**src/rtl/cla_subtractor_seq.sv**
```systemverilog
// Iterative wide subtractor: computes A - B - BIN one 4-bit carry-lookahead
// slice per clock, with the inter-slice carry held in a register.
module cla_subtractor_seq #(
  parameter int WIDTH = 16
) (
  input  logic             CLK,
  input  logic             RST_N,
  input  logic             START,
  input  logic [WIDTH-1:0] A,
  input  logic [WIDTH-1:0] B,
  input  logic             BIN,
  output logic             READY,
  output logic             DONE,
  output logic [WIDTH-1:0] DIFF,
  output logic             BOUT,
  output logic             ZERO,
  output logic             OVF
);

  localparam int NSLICE = WIDTH / 4;
  localparam int KW     = (NSLICE > 1) ? $clog2(NSLICE) : 1;
  localparam int MSB    = WIDTH - 1;
  localparam logic [KW-1:0] K_LAST = KW'(NSLICE - 1);

  typedef enum logic [1:0] {
    IDLE = 2'd0,
    RUN  = 2'd1,
    FIN  = 2'd2
  } state_t;

  state_t           state_q, state_d;
  logic [WIDTH-1:0] a_q, b_q;
  logic [WIDTH-1:0] work_q, work_d;
  logic [WIDTH-1:0] diff_q, diff_d;
  logic [KW-1:0]    k_q, k_d;
  logic             carry_q, carry_d;
  logic             bout_q, bout_d;
  logic             zero_q, zero_d;
  logic             ovf_q, ovf_d;

  logic             accept;
  logic             last;
  logic [3:0]       sa, sb, sp, sg, nib;
  logic [4:0]       c;

  assign accept = (state_q == IDLE) && START;
  assign last   = (k_q == K_LAST);

  // ---------------------------------------------------------------- FSM
  // NOTE: sequential state uses non-blocking assignments so every register
  // samples the pre-edge values of its peers, regardless of block order.
  always_ff @(posedge CLK or negedge RST_N) begin
    if (!RST_N) state_q <= IDLE;
    else        state_q <= state_d;
  end

  always_comb begin
    state_d = state_q;
    unique case (state_q)
      IDLE:    if (START) state_d = RUN;
      RUN:     if (last)  state_d = FIN;
      FIN:     state_d = IDLE;
      default: state_d = IDLE;
    endcase
  end

  always_comb begin
    READY = (state_q == IDLE);
    DONE  = (state_q == FIN);
  end

  // ---------------------------------------------------------- slice CLA
  // Select the current nibble of A and of the inverted B.
  always_comb begin
    sa = '0;
    sb = '0;
    for (int i = 0; i < NSLICE; i++) begin
      if (k_q == KW'(i)) begin
        sa = a_q[4*i +: 4];
        sb = ~b_q[4*i +: 4];
      end
    end
  end

  assign sp   = sa ^ sb;
  assign sg   = sa & sb;
  assign c[0] = carry_q;
  assign c[1] = sg[0] | (sp[0] & c[0]);
  assign c[2] = sg[1] | (sp[1] & sg[0]) | (sp[1] & sp[0] & c[0]);
  assign c[3] = sg[2] | (sp[2] & sg[1]) | (sp[2] & sp[1] & sg[0])
              | (sp[2] & sp[1] & sp[0] & c[0]);
  assign c[4] = sg[3] | (sp[3] & sg[2]) | (sp[3] & sp[2] & sg[1])
              | (sp[3] & sp[2] & sp[1] & sg[0])
              | (sp[3] & sp[2] & sp[1] & sp[0] & c[0]);
  assign nib  = sp ^ c[3:0];

  // NOTE: every always_comb output gets a default first so no path leaves
  // it unassigned, which would otherwise infer a latch.
  always_comb begin
    work_d = work_q;
    for (int i = 0; i < NSLICE; i++) begin
      if (k_q == KW'(i)) work_d[4*i +: 4] = nib;
    end
  end

  // ------------------------------------------------------------ datapath
  // NOTE: operand and working-result registers carry no reset; they are
  // always written before being read, so resetting them buys nothing.
  always_ff @(posedge CLK) begin
    if (accept) begin
      a_q <= A;
      b_q <= B;
    end
    if (state_q == RUN) work_q <= work_d;
  end

  always_comb begin
    carry_d = carry_q;
    k_d     = k_q;
    diff_d  = diff_q;
    bout_d  = bout_q;
    zero_d  = zero_q;
    ovf_d   = ovf_q;
    if (accept) begin
      carry_d = ~BIN;
      k_d     = '0;
    end else if (state_q == RUN) begin
      carry_d = c[4];
      k_d     = k_q + 1'b1;
      if (last) begin
        diff_d = work_d;
        bout_d = ~c[4];
        zero_d = (work_d == '0);
        ovf_d  = (a_q[MSB] != b_q[MSB]) && (work_d[MSB] != a_q[MSB]);
      end
    end
  end

  always_ff @(posedge CLK or negedge RST_N) begin
    if (!RST_N) begin
      carry_q <= 1'b0;
      k_q     <= '0;
      diff_q  <= '0;
      bout_q  <= 1'b0;
      zero_q  <= 1'b0;
      ovf_q   <= 1'b0;
    end else begin
      carry_q <= carry_d;
      k_q     <= k_d;
      diff_q  <= diff_d;
      bout_q  <= bout_d;
      zero_q  <= zero_d;
      ovf_q   <= ovf_d;
    end
  end

  assign DIFF = diff_q;
  assign BOUT = bout_q;
  assign ZERO = zero_q;
  assign OVF  = ovf_q;

endmodule
```
**config.mk**
```make
export PLATFORM = asap7
export DESIGN_NAME = cla_subtractor_seq
export DESIGN_NICKNAME = d
export VERILOG_FILES = /design/src/rtl/cla_subtractor_seq.sv
export SDC_FILE = /design/constraint.sdc
export NUM_CORES = 1
export LEC_CHECK = 0
export BUFFER_PORTS_ARGS = -buffer_cell BUFx2_ASAP7_75t_R
export CAP_MARGIN = 20
export CORE_MARGIN = 2.5
export CORE_UTILIZATION = 57
export CORNER = WC
export CTS_CLUSTER_DIAMETER = 30
export DETAILED_ROUTE_END_ITERATION = 6
export GPL_ROUTABILITY_DRIVEN = 0
export GPL_TIMING_DRIVEN = 0
export PLACE_DENSITY = 0.81
export SLEW_MARGIN = 20
export SYNTH_ARGS = -nofsm -noshare
export SYNTH_HDL_FRONTEND = slang
export SYNTH_SLANG_ARGS = --single-unit
```
**constraint.sdc**
```tcl
# times in ps, capacitances in fF
create_clock -name CLK -period 1020 [get_ports CLK]
set_input_delay 102 -clock CLK [delete_from_list [all_inputs] [get_ports CLK]]
set_output_delay 102 -clock CLK [all_outputs]
set_load 0.5 [all_outputs]
```
==> flow_metrics.py, run 1 <==
metrics = {
    "critical_path": {
        "worst-setup-path-type": "register to register",
        "crit-reg2reg-capture": "ZERO",
        "rr_startpoint": "k_q[1]",
        "r2r_cells": 17,
        "ff2ff_setup_slack_ps": 164,
        "crit_path_max_fanout": 10,
        "end_kind": "register",
        "critical_path_required_ps": 1115,
        "startpoint_type": "register",
        "crit_arrival_ps": 951,
    },
    "outcome": {
        "status": "finished, final reports clean",
    },
    "drt": {
        "detail_route.iter0.violations": 107,
        "via_per_inst": 6.42,
        "m3WireLength_um": 455,
        "wirelength_um": 987,
        "detailroute.wirelength.m4_um": 110,
        "avgRoutedWirePerCell_um": 1.87,
        "num_vias": 3395,
        "drt_pre_antenna_iters": 4,
        "drt-m2-wl_um": 367,
        "ant_nets": 0,
        "drt_drc_violations_left": 0,
    },
    "grt": {
        "grt_use_total": 0.0588,
        "number_of_global_route_vias_before_repair": 3243,
        "grt-ovfl-total": 0,
        "pin_count_of_the_biggest_net_entering_global_routing": 25,
        "grt_pass1_wl_um": 1590,
    },
    "clock_network": {
        "ctsRootBufferMaster": "BUFx2_ASAP7_75t_R",
        "cts_tree": "built",
        "clk_sinks": 69,
        "number_of_buffers_added_to_fix_hold_violations_after_cts": 0,
        "clk_path_buf_depth": 2,
        "h-tree-depth": 3,
        "cts_setup_buffers": 0,
        "worst_setup_hold_path_clk_slew_ps": 58,
        "number_of_cts_inserted_buffers": 9,
        "clk_latency_ps": 98,
        "cts.repair.resized": 0,
    },
    "yosys": {
        "synth_seq_cells": 69,
        "syn_inst": 366,
        "synthesis.yosys.warnings": 1,
        "synthFlopType": "DFFHQNx1_ASAP7_75t_R",
        "synth_area_um2": 49.8,
        "synth_sequential_area_ratio": 0.446,
        "syn_avg_cell_area_um2": 0.136,
        "asr_flop_ratio_synth": 0.348,
        "ys_types": 37,
    },
    "timing": {
        "final.period_utilization": 0.839,
        "rsz0062_at_grt": "false",
        "setup-tns-final_ps": 0,
        "min_period_ps": 856,
        "report.final.slew_viol_count": 0,
        "worst_slew_pin_slew_ps": 183,
        "worst_slew_margin_rel": 0.428,
        "final_hold_viol_count": 0,
        "final.setup_skew_ps": 8.98,
        "finalSetupViolations": 0,
        "fmaxAchievable_mhz": 1170,
    },
    "die": {
        "effective_utilization_at_floorplan": 0.602,
        "core_um2": 82.8,
        "io_pins": 57,
        "die_height_um": 14.4,
        "die_span_x_um": 14.4,
        "die_area_um2": 206,
        "core.rowCount": 33,
    },
    "placed_design": {
        "io_buffer_count": 56,
        "place_inst": 511,
        "hpwlAfterDp_um": 799,
    },
    "layout": {
        "num_antenna_cells": 0,
        "layout-drive-gt1-share": 0.384,
        "design.final.nets": 496,
        "area_growth_syn_to_layout_pct": 17.1,
        "fillerInstances": 445,
        "filler_free_cell_count_of_the_finished_design": 529,
    },
    "flow_run": {
        "drv_cap": 0,
    },
    "hold_path": {
        "type_of_the_tightest_min_delay_check": "primary input to asynchronous set/reset pin",
    },
}
-- placed cells by master (no fill, tap or decap), drive strengths merged, types with 3 or more instances in the layout --
cell type	synthesis	layout
OR2	5	5
AND3	8	8
DFFASRHQN	24	24
NAND2	32	32
AO32	3	3
AOI211	3	3
AND2	28	28
AO211	3	3
DFFHQN	45	45
AND4	5	5
INV	45	50
OAI21	6	6
TIEHI	1	24
NOR2	28	28
OR3	5	5
BUF	20	89
AO21	42	42
AOI21	10	10
OA21	25	25
OA211	13	13
-- critical path, cell delays in order (launching register included) --
cell	delay (ps)
DFFASRHQNx1_ASAP7_75t_R	119
BUFx12f_ASAP7_75t_R	43
BUFx12f_ASAP7_75t_R	29
BUFx2_ASAP7_75t_R	49
AND2x2_ASAP7_75t_R	42
AO21x1_ASAP7_75t_R	32
OA21x2_ASAP7_75t_R	39
FAx1_ASAP7_75t_R	50
INVx1_ASAP7_75t_R	36
FAx1_ASAP7_75t_R	38
BUFx3_ASAP7_75t_R	49
NOR2x1_ASAP7_75t_R	19
OA211x2_ASAP7_75t_R	55
AO21x1_ASAP7_75t_R	43
OR5x1_ASAP7_75t_R	70
OA211x2_ASAP7_75t_R	58
AO32x1_ASAP7_75t_R	49
AO31x2_ASAP7_75t_R	31
-- sequential cells by signal (all words and copies together) (netlist names) --
name and count:
carry_q 1, ZERO 1, state_q 2, OVF 1
BOUT 1, DIFF 16, work_q 13, a_q 16
k_q 2, b_q 16
-- area by class of cell --
type / instances / area [um^2] / share of cell area
tap: 66 / 1.92 / 0.0330
inverter: 45 / 2.03 / 0.0347
buffer: 20 / 2.20 / 0.0377
timing repair buffer: 58 / 4.23 / 0.0724
multi-input combinational: 231 / 23.4 / 0.400
clock buffer: 11 / 0.948 / 0.0162
clock inverter: 5 / 0.408 / 0.00699
sequential: 69 / 22.2 / 0.381
tie: 24 / 1.05 / 0.0180
-- through the flow --
step | area, um^2 | setup slack [ps] | util | hold WS (ps)
after floorplan | 50.9 | 218 | - | 73.8
after global placement | 56.9 | 178 | 0.687 | 83.7
after detailed placement | 56.9 | 169 | 0.687 | 85.6
after CTS | 58.2 | 160 | 0.703 | 19.7
after global routing | 58.4 | 138 | 0.705 | 13.8
final | 58.4 | 164 | 0.705 | 17.7
-- layer usage --
layer / vias up / share of wire / GRT usage
M1: 1365 / - / -
M2: 1801 / 0.37 / 0.123
M3: 184 / 0.46 / 0.110
M4: 45 / 0.11 / 0.0289
M5: 0 / 0.054 / 0.0259
M6: 0 / 0 / 0
M7: - / 0 / 0
-- Yosys cell counts (2+ instances only) --
cell type | instances | area (um^2)
AOI211x1_ASAP7_75t_R | 3 | 0.525
AND2x2_ASAP7_75t_R | 28 | 2.45
OR3x1_ASAP7_75t_R | 5 | 0.437
OAI21x1_ASAP7_75t_R | 6 | 0.700
NOR2x1_ASAP7_75t_R | 28 | 2.45
XNOR2x2_ASAP7_75t_R | 2 | 0.321
AND3x1_ASAP7_75t_R | 8 | 0.700
INVx2_ASAP7_75t_R | 2 | 0.117
AO211x2_ASAP7_75t_R | 3 | 0.700
DFFHQNx1_ASAP7_75t_R | 45 | 13.1
NOR3x1_ASAP7_75t_R | 2 | 0.321
AO32x1_ASAP7_75t_R | 3 | 0.350
BUFx3_ASAP7_75t_R | 2 | 0.175
OR2x2_ASAP7_75t_R | 5 | 0.437
BUFx12f_ASAP7_75t_R | 3 | 0.787
OA21x2_ASAP7_75t_R | 25 | 2.55
AOI21x1_ASAP7_75t_R | 10 | 1.17
FAx1_ASAP7_75t_R | 2 | 0.408
INVx1_ASAP7_75t_R | 42 | 1.84
BUFx2_ASAP7_75t_R | 13 | 0.948
DFFASRHQNx1_ASAP7_75t_R | 24 | 9.10
NAND2x1_ASAP7_75t_R | 32 | 2.80
AND4x1_ASAP7_75t_R | 5 | 0.510
BUFx6f_ASAP7_75t_R | 2 | 0.292
OA211x2_ASAP7_75t_R | 13 | 1.52
AO21x1_ASAP7_75t_R | 42 | 3.67
-- worst max path at each step --
stage / startpoint / to / slack (ps) / cells past startpoint
finish: k_q[1] / ZERO / 164 / 17
global route: k_q[1] / ZERO / 138 / 17
CTS: k_q[1] / ZERO / 160 / 17
detailed placement: k_q[1] / ZERO / 169 / 17
global placement: k_q[1] / ZERO / 178 / 17
floorplan: k_q[1] / ZERO / 218 / 17
-- kinds of logic (layout without fill, tap and decap cells) --
group                      Yosys count  count (layout)  synth area share
AOI/OAI and AO/OA                  110             110             0.241
xor gates and xnor gates             3               3           0.00965
adders and majority gates            3               3            0.0108
buffers and inverters               65             139            0.0848
DFF                                 69              69             0.446
other                                1              24          0.000877
and+or+nand+nor                    115             115             0.207
Power of run 1 is not shown: default switching activity piles up to over one toggle a cycle in this logic, so the estimate is an artifact.
==> inputs of run 2 (changes only) <==
Settings changed: ABC_AREA set to 1, CORE_UTILIZATION 57 to 58, PLACE_DENSITY 0.81 to 0.82.
Clock period 1020 ps to 821 ps, I/O delays scaled along.
==> flow_metrics.py, run 2 <==
metrics = {
    "outcome": {
        "status": "finished, final reports clean",
    },
    "layout": {
        "design.final.nets": 545,
        "post-route-util": 0.722,
        "most-common-layout-cells": "BUFx2_ASAP7_75t_R (98), NOR2x1_ASAP7_75t_R (73), AO21x1_ASAP7_75t_R (57)",
        "finish.instance_area_um2": 62.7,
        "layout-drive-gt1-share": 0.311,
        "layout.cells.most_common": "BUFx2_ASAP7_75t_R",
        "area_growth_syn_to_layout_pct": 19.7,
        "num_antenna_cells": 0,
    },
    "yosys": {
        "ys_types": 32,
        "synthFlopType": "DFFHQNx1_ASAP7_75t_R",
        "syn_avg_cell_area_um2": 0.132,
        "synth.area.top_cells": "DFFHQNx1_ASAP7_75t_R (26%), DFFASRHQNx1_ASAP7_75t_R (17%), NOR2x1_ASAP7_75t_R (12%)",
        "asr_flop_ratio_synth": 0.343,
        "post-synth-top-area-fraction": 0.256,
        "synthesis.yosys.warnings": 1,
        "syn_inst": 398,
        "netlist.top_cell.by_area": "DFFHQNx1_ASAP7_75t_R",
        "synth_area_um2": 52.4,
        "ys_top_cells_by_count": "NOR2x1_ASAP7_75t_R (73), AO21x1_ASAP7_75t_R (57), INVx1_ASAP7_75t_R (49)",
        "synth_sequential_area_ratio": 0.430,
        "post-synth-top-count-cell": "NOR2x1_ASAP7_75t_R",
        "synth_seq_cells": 70,
    },
    "timing": {
        "final.period_utilization": 0.944,
        "final_hold_viol_count": 0,
        "worst_slew_pin_slew_ps": 164,
        "rsz0062_at_grt": "false",
        "worst_slew_margin_rel": 0.488,
        "report.final.slew_viol_count": 0,
        "min_period_ps": 775,
        "finalSetupViolations": 0,
        "final.setup_skew_ps": 9.77,
        "fmaxAchievable_mhz": 1290,
    },
    "drt": {
        "detail_route.iter0.violations": 63,
        "num_vias": 3489,
        "via_per_inst": 6.02,
        "wirelength_um": 1000,
        "m3WireLength_um": 505,
        "detailroute.wirelength.m4_um": 95,
        "drt_pre_antenna_iters": 3,
        "avgRoutedWirePerCell_um": 1.73,
        "drt_drc_violations_left": 0,
        "ant_nets": 0,
        "drt-m2-wl_um": 354,
    },
    "critical_path": {
        "ff2ff_setup_slack_ps": 46,
        "critical_path_required_ps": 915,
        "setup.worst_path.start": "k_q[1]",
        "crit_arrival_ps": 869,
        "r2r_cells": 18,
        "endpoint_of_the_worst_setup_timing_path": "ZERO",
        "end_kind": "register",
        "worst-setup-path-type": "register to register",
        "crit_path_max_fanout": 6,
        "rr_startpoint": "k_q[1]",
        "crit-reg2reg-capture": "ZERO",
        "startpoint_type": "register",
    },
    "die": {
        "die_height_um": 14.5,
        "die_area_um2": 210,
        "effective_utilization_at_floorplan": 0.604,
        "core.rowCount": 34,
        "io_pins": 57,
        "die_span_x_um": 14.5,
        "core_um2": 86.8,
    },
    "placed_design": {
        "post_dp_cell_area_um2": 59.4,
        "hpwlAfterDp_um": 804,
        "io_buffer_count": 56,
    },
    "clock_network": {
        "worst_setup_hold_path_clk_slew_ps": 53,
        "clk_latency_ps": 99,
        "number_of_cts_inserted_buffers": 9,
        "clk_sinks": 70,
        "cts_tree": "built",
        "clk_path_buf_depth": 2,
        "ctsRootBufferMaster": "BUFx2_ASAP7_75t_R",
        "h-tree-depth": 3,
    },
    "grt": {
        "number_of_global_route_vias_before_repair": 3370,
        "grt_use_total": 0.0594,
        "grt-ovfl-total": 0,
        "pin_count_of_the_biggest_net_entering_global_routing": 25,
        "grt_pass1_wl_um": 1610,
    },
    "flow_run": {
        "drv_cap": 0,
    },
    "hold_path": {
        "type_of_the_tightest_min_delay_check": "primary input to register",
    },
}
run 2: logic make-up after synthesis:
family	synth area share
DFF	0.430
other	0.000835
buffers and inverters	0.0838
and+or+nand+nor	0.260
xor gates and xnor gates	0.00947
AOI/OAI and AO/OA	0.208
adders and majority gates	0.00780
run 2: worst min-delay path by stage:
stage | end | slack [ps] | start | depth (start not counted)
final | a_q[5] | 10 | A[5] | 2
after global routing | a_q[6] | 0.04 | A[6] | 2
after CTS | DIFF[9] | 0.07 | RST_N | 1
after detailed placement | work_q[0] | 98 | work_q[0] | 2
after global placement | work_q[1] | 97 | work_q[1] | 2
after floorplan | BOUT | 54 | RST_N | 0
run 2: through the flow:
stage / TNS, ps / hold slack, ps / instances / worst slack [ps]
after floorplan: 0 / 53.9 / 421 / 58.3
after global placement: -35.4 / 96.8 / 545 / -35.4
after detailed placement: -44.9 / 97.7 / 545 / -44.9
after CTS: 0 / 0.0740 / 563 / 10.3
after global routing: 0 / 0.0383 / 580 / 15.8
final: 0 / 9.94 / 580 / 45.7
run 2: layout make-up:
| class | count | area (um^2) |
|---|---|---|
| repair buffers | 75 | 5.48 |
| multi-input cells | 254 | 25.5 |
| plain buffers | 19 | 1.87 |
| inverters | 54 | 2.55 |
| well taps | 68 | 1.98 |
| clock inverters | 2 | 0.146 |
| clock buffers | 14 | 1.59 |
| fillers | 479 | 24.1 |
| tie cells | 24 | 1.05 |
| flip-flops and latches | 70 | 22.5 |
run 2: repair_timing:
| action | in CTS | in global routing |
|---|---|---|
| setup buffers | 2 | 5 |
| hold endpoints to repair | 0 | 21 |
| pin swaps | 1 | 2 |
| endpoints found under the setup margin | 1 | 1 |
| hold buffers | 0 | 12 |
| resized for setup | 1 | 2 |
run 2: critical path: stages, from the launching register on:
cell	delay [ps]
DFFASRHQNx1_ASAP7_75t_R	102
BUFx6f_ASAP7_75t_R	42
NAND2x2_ASAP7_75t_R	38
INVx5_ASAP7_75t_R	26
AO22x1_ASAP7_75t_R	43
AO221x1_ASAP7_75t_R	53
FAx1_ASAP7_75t_R	48
INVx1_ASAP7_75t_R	38
FAx1_ASAP7_75t_R	85
BUFx3_ASAP7_75t_R	37
INVx1_ASAP7_75t_R	24
NOR2x1_ASAP7_75t_R	23
AO21x1_ASAP7_75t_R	50
NAND3x1_ASAP7_75t_R	38
NOR3x1_ASAP7_75t_R	35
OAI21x1_ASAP7_75t_R	18
NOR2x1_ASAP7_75t_R	23
NAND3x1_ASAP7_75t_R	29
OAI21x1_ASAP7_75t_R	17
run 2: per-layer routing:
metal / part of all wire / global-route usage
M4: 0.095 / 0.0329
M5: 0.048 / 0.0223
M7: 0 / 0
M6: 0 / 0
M3: 0.50 / 0.123
M2: 0.35 / 0.111
Power of run 2 is left out for the same reason.
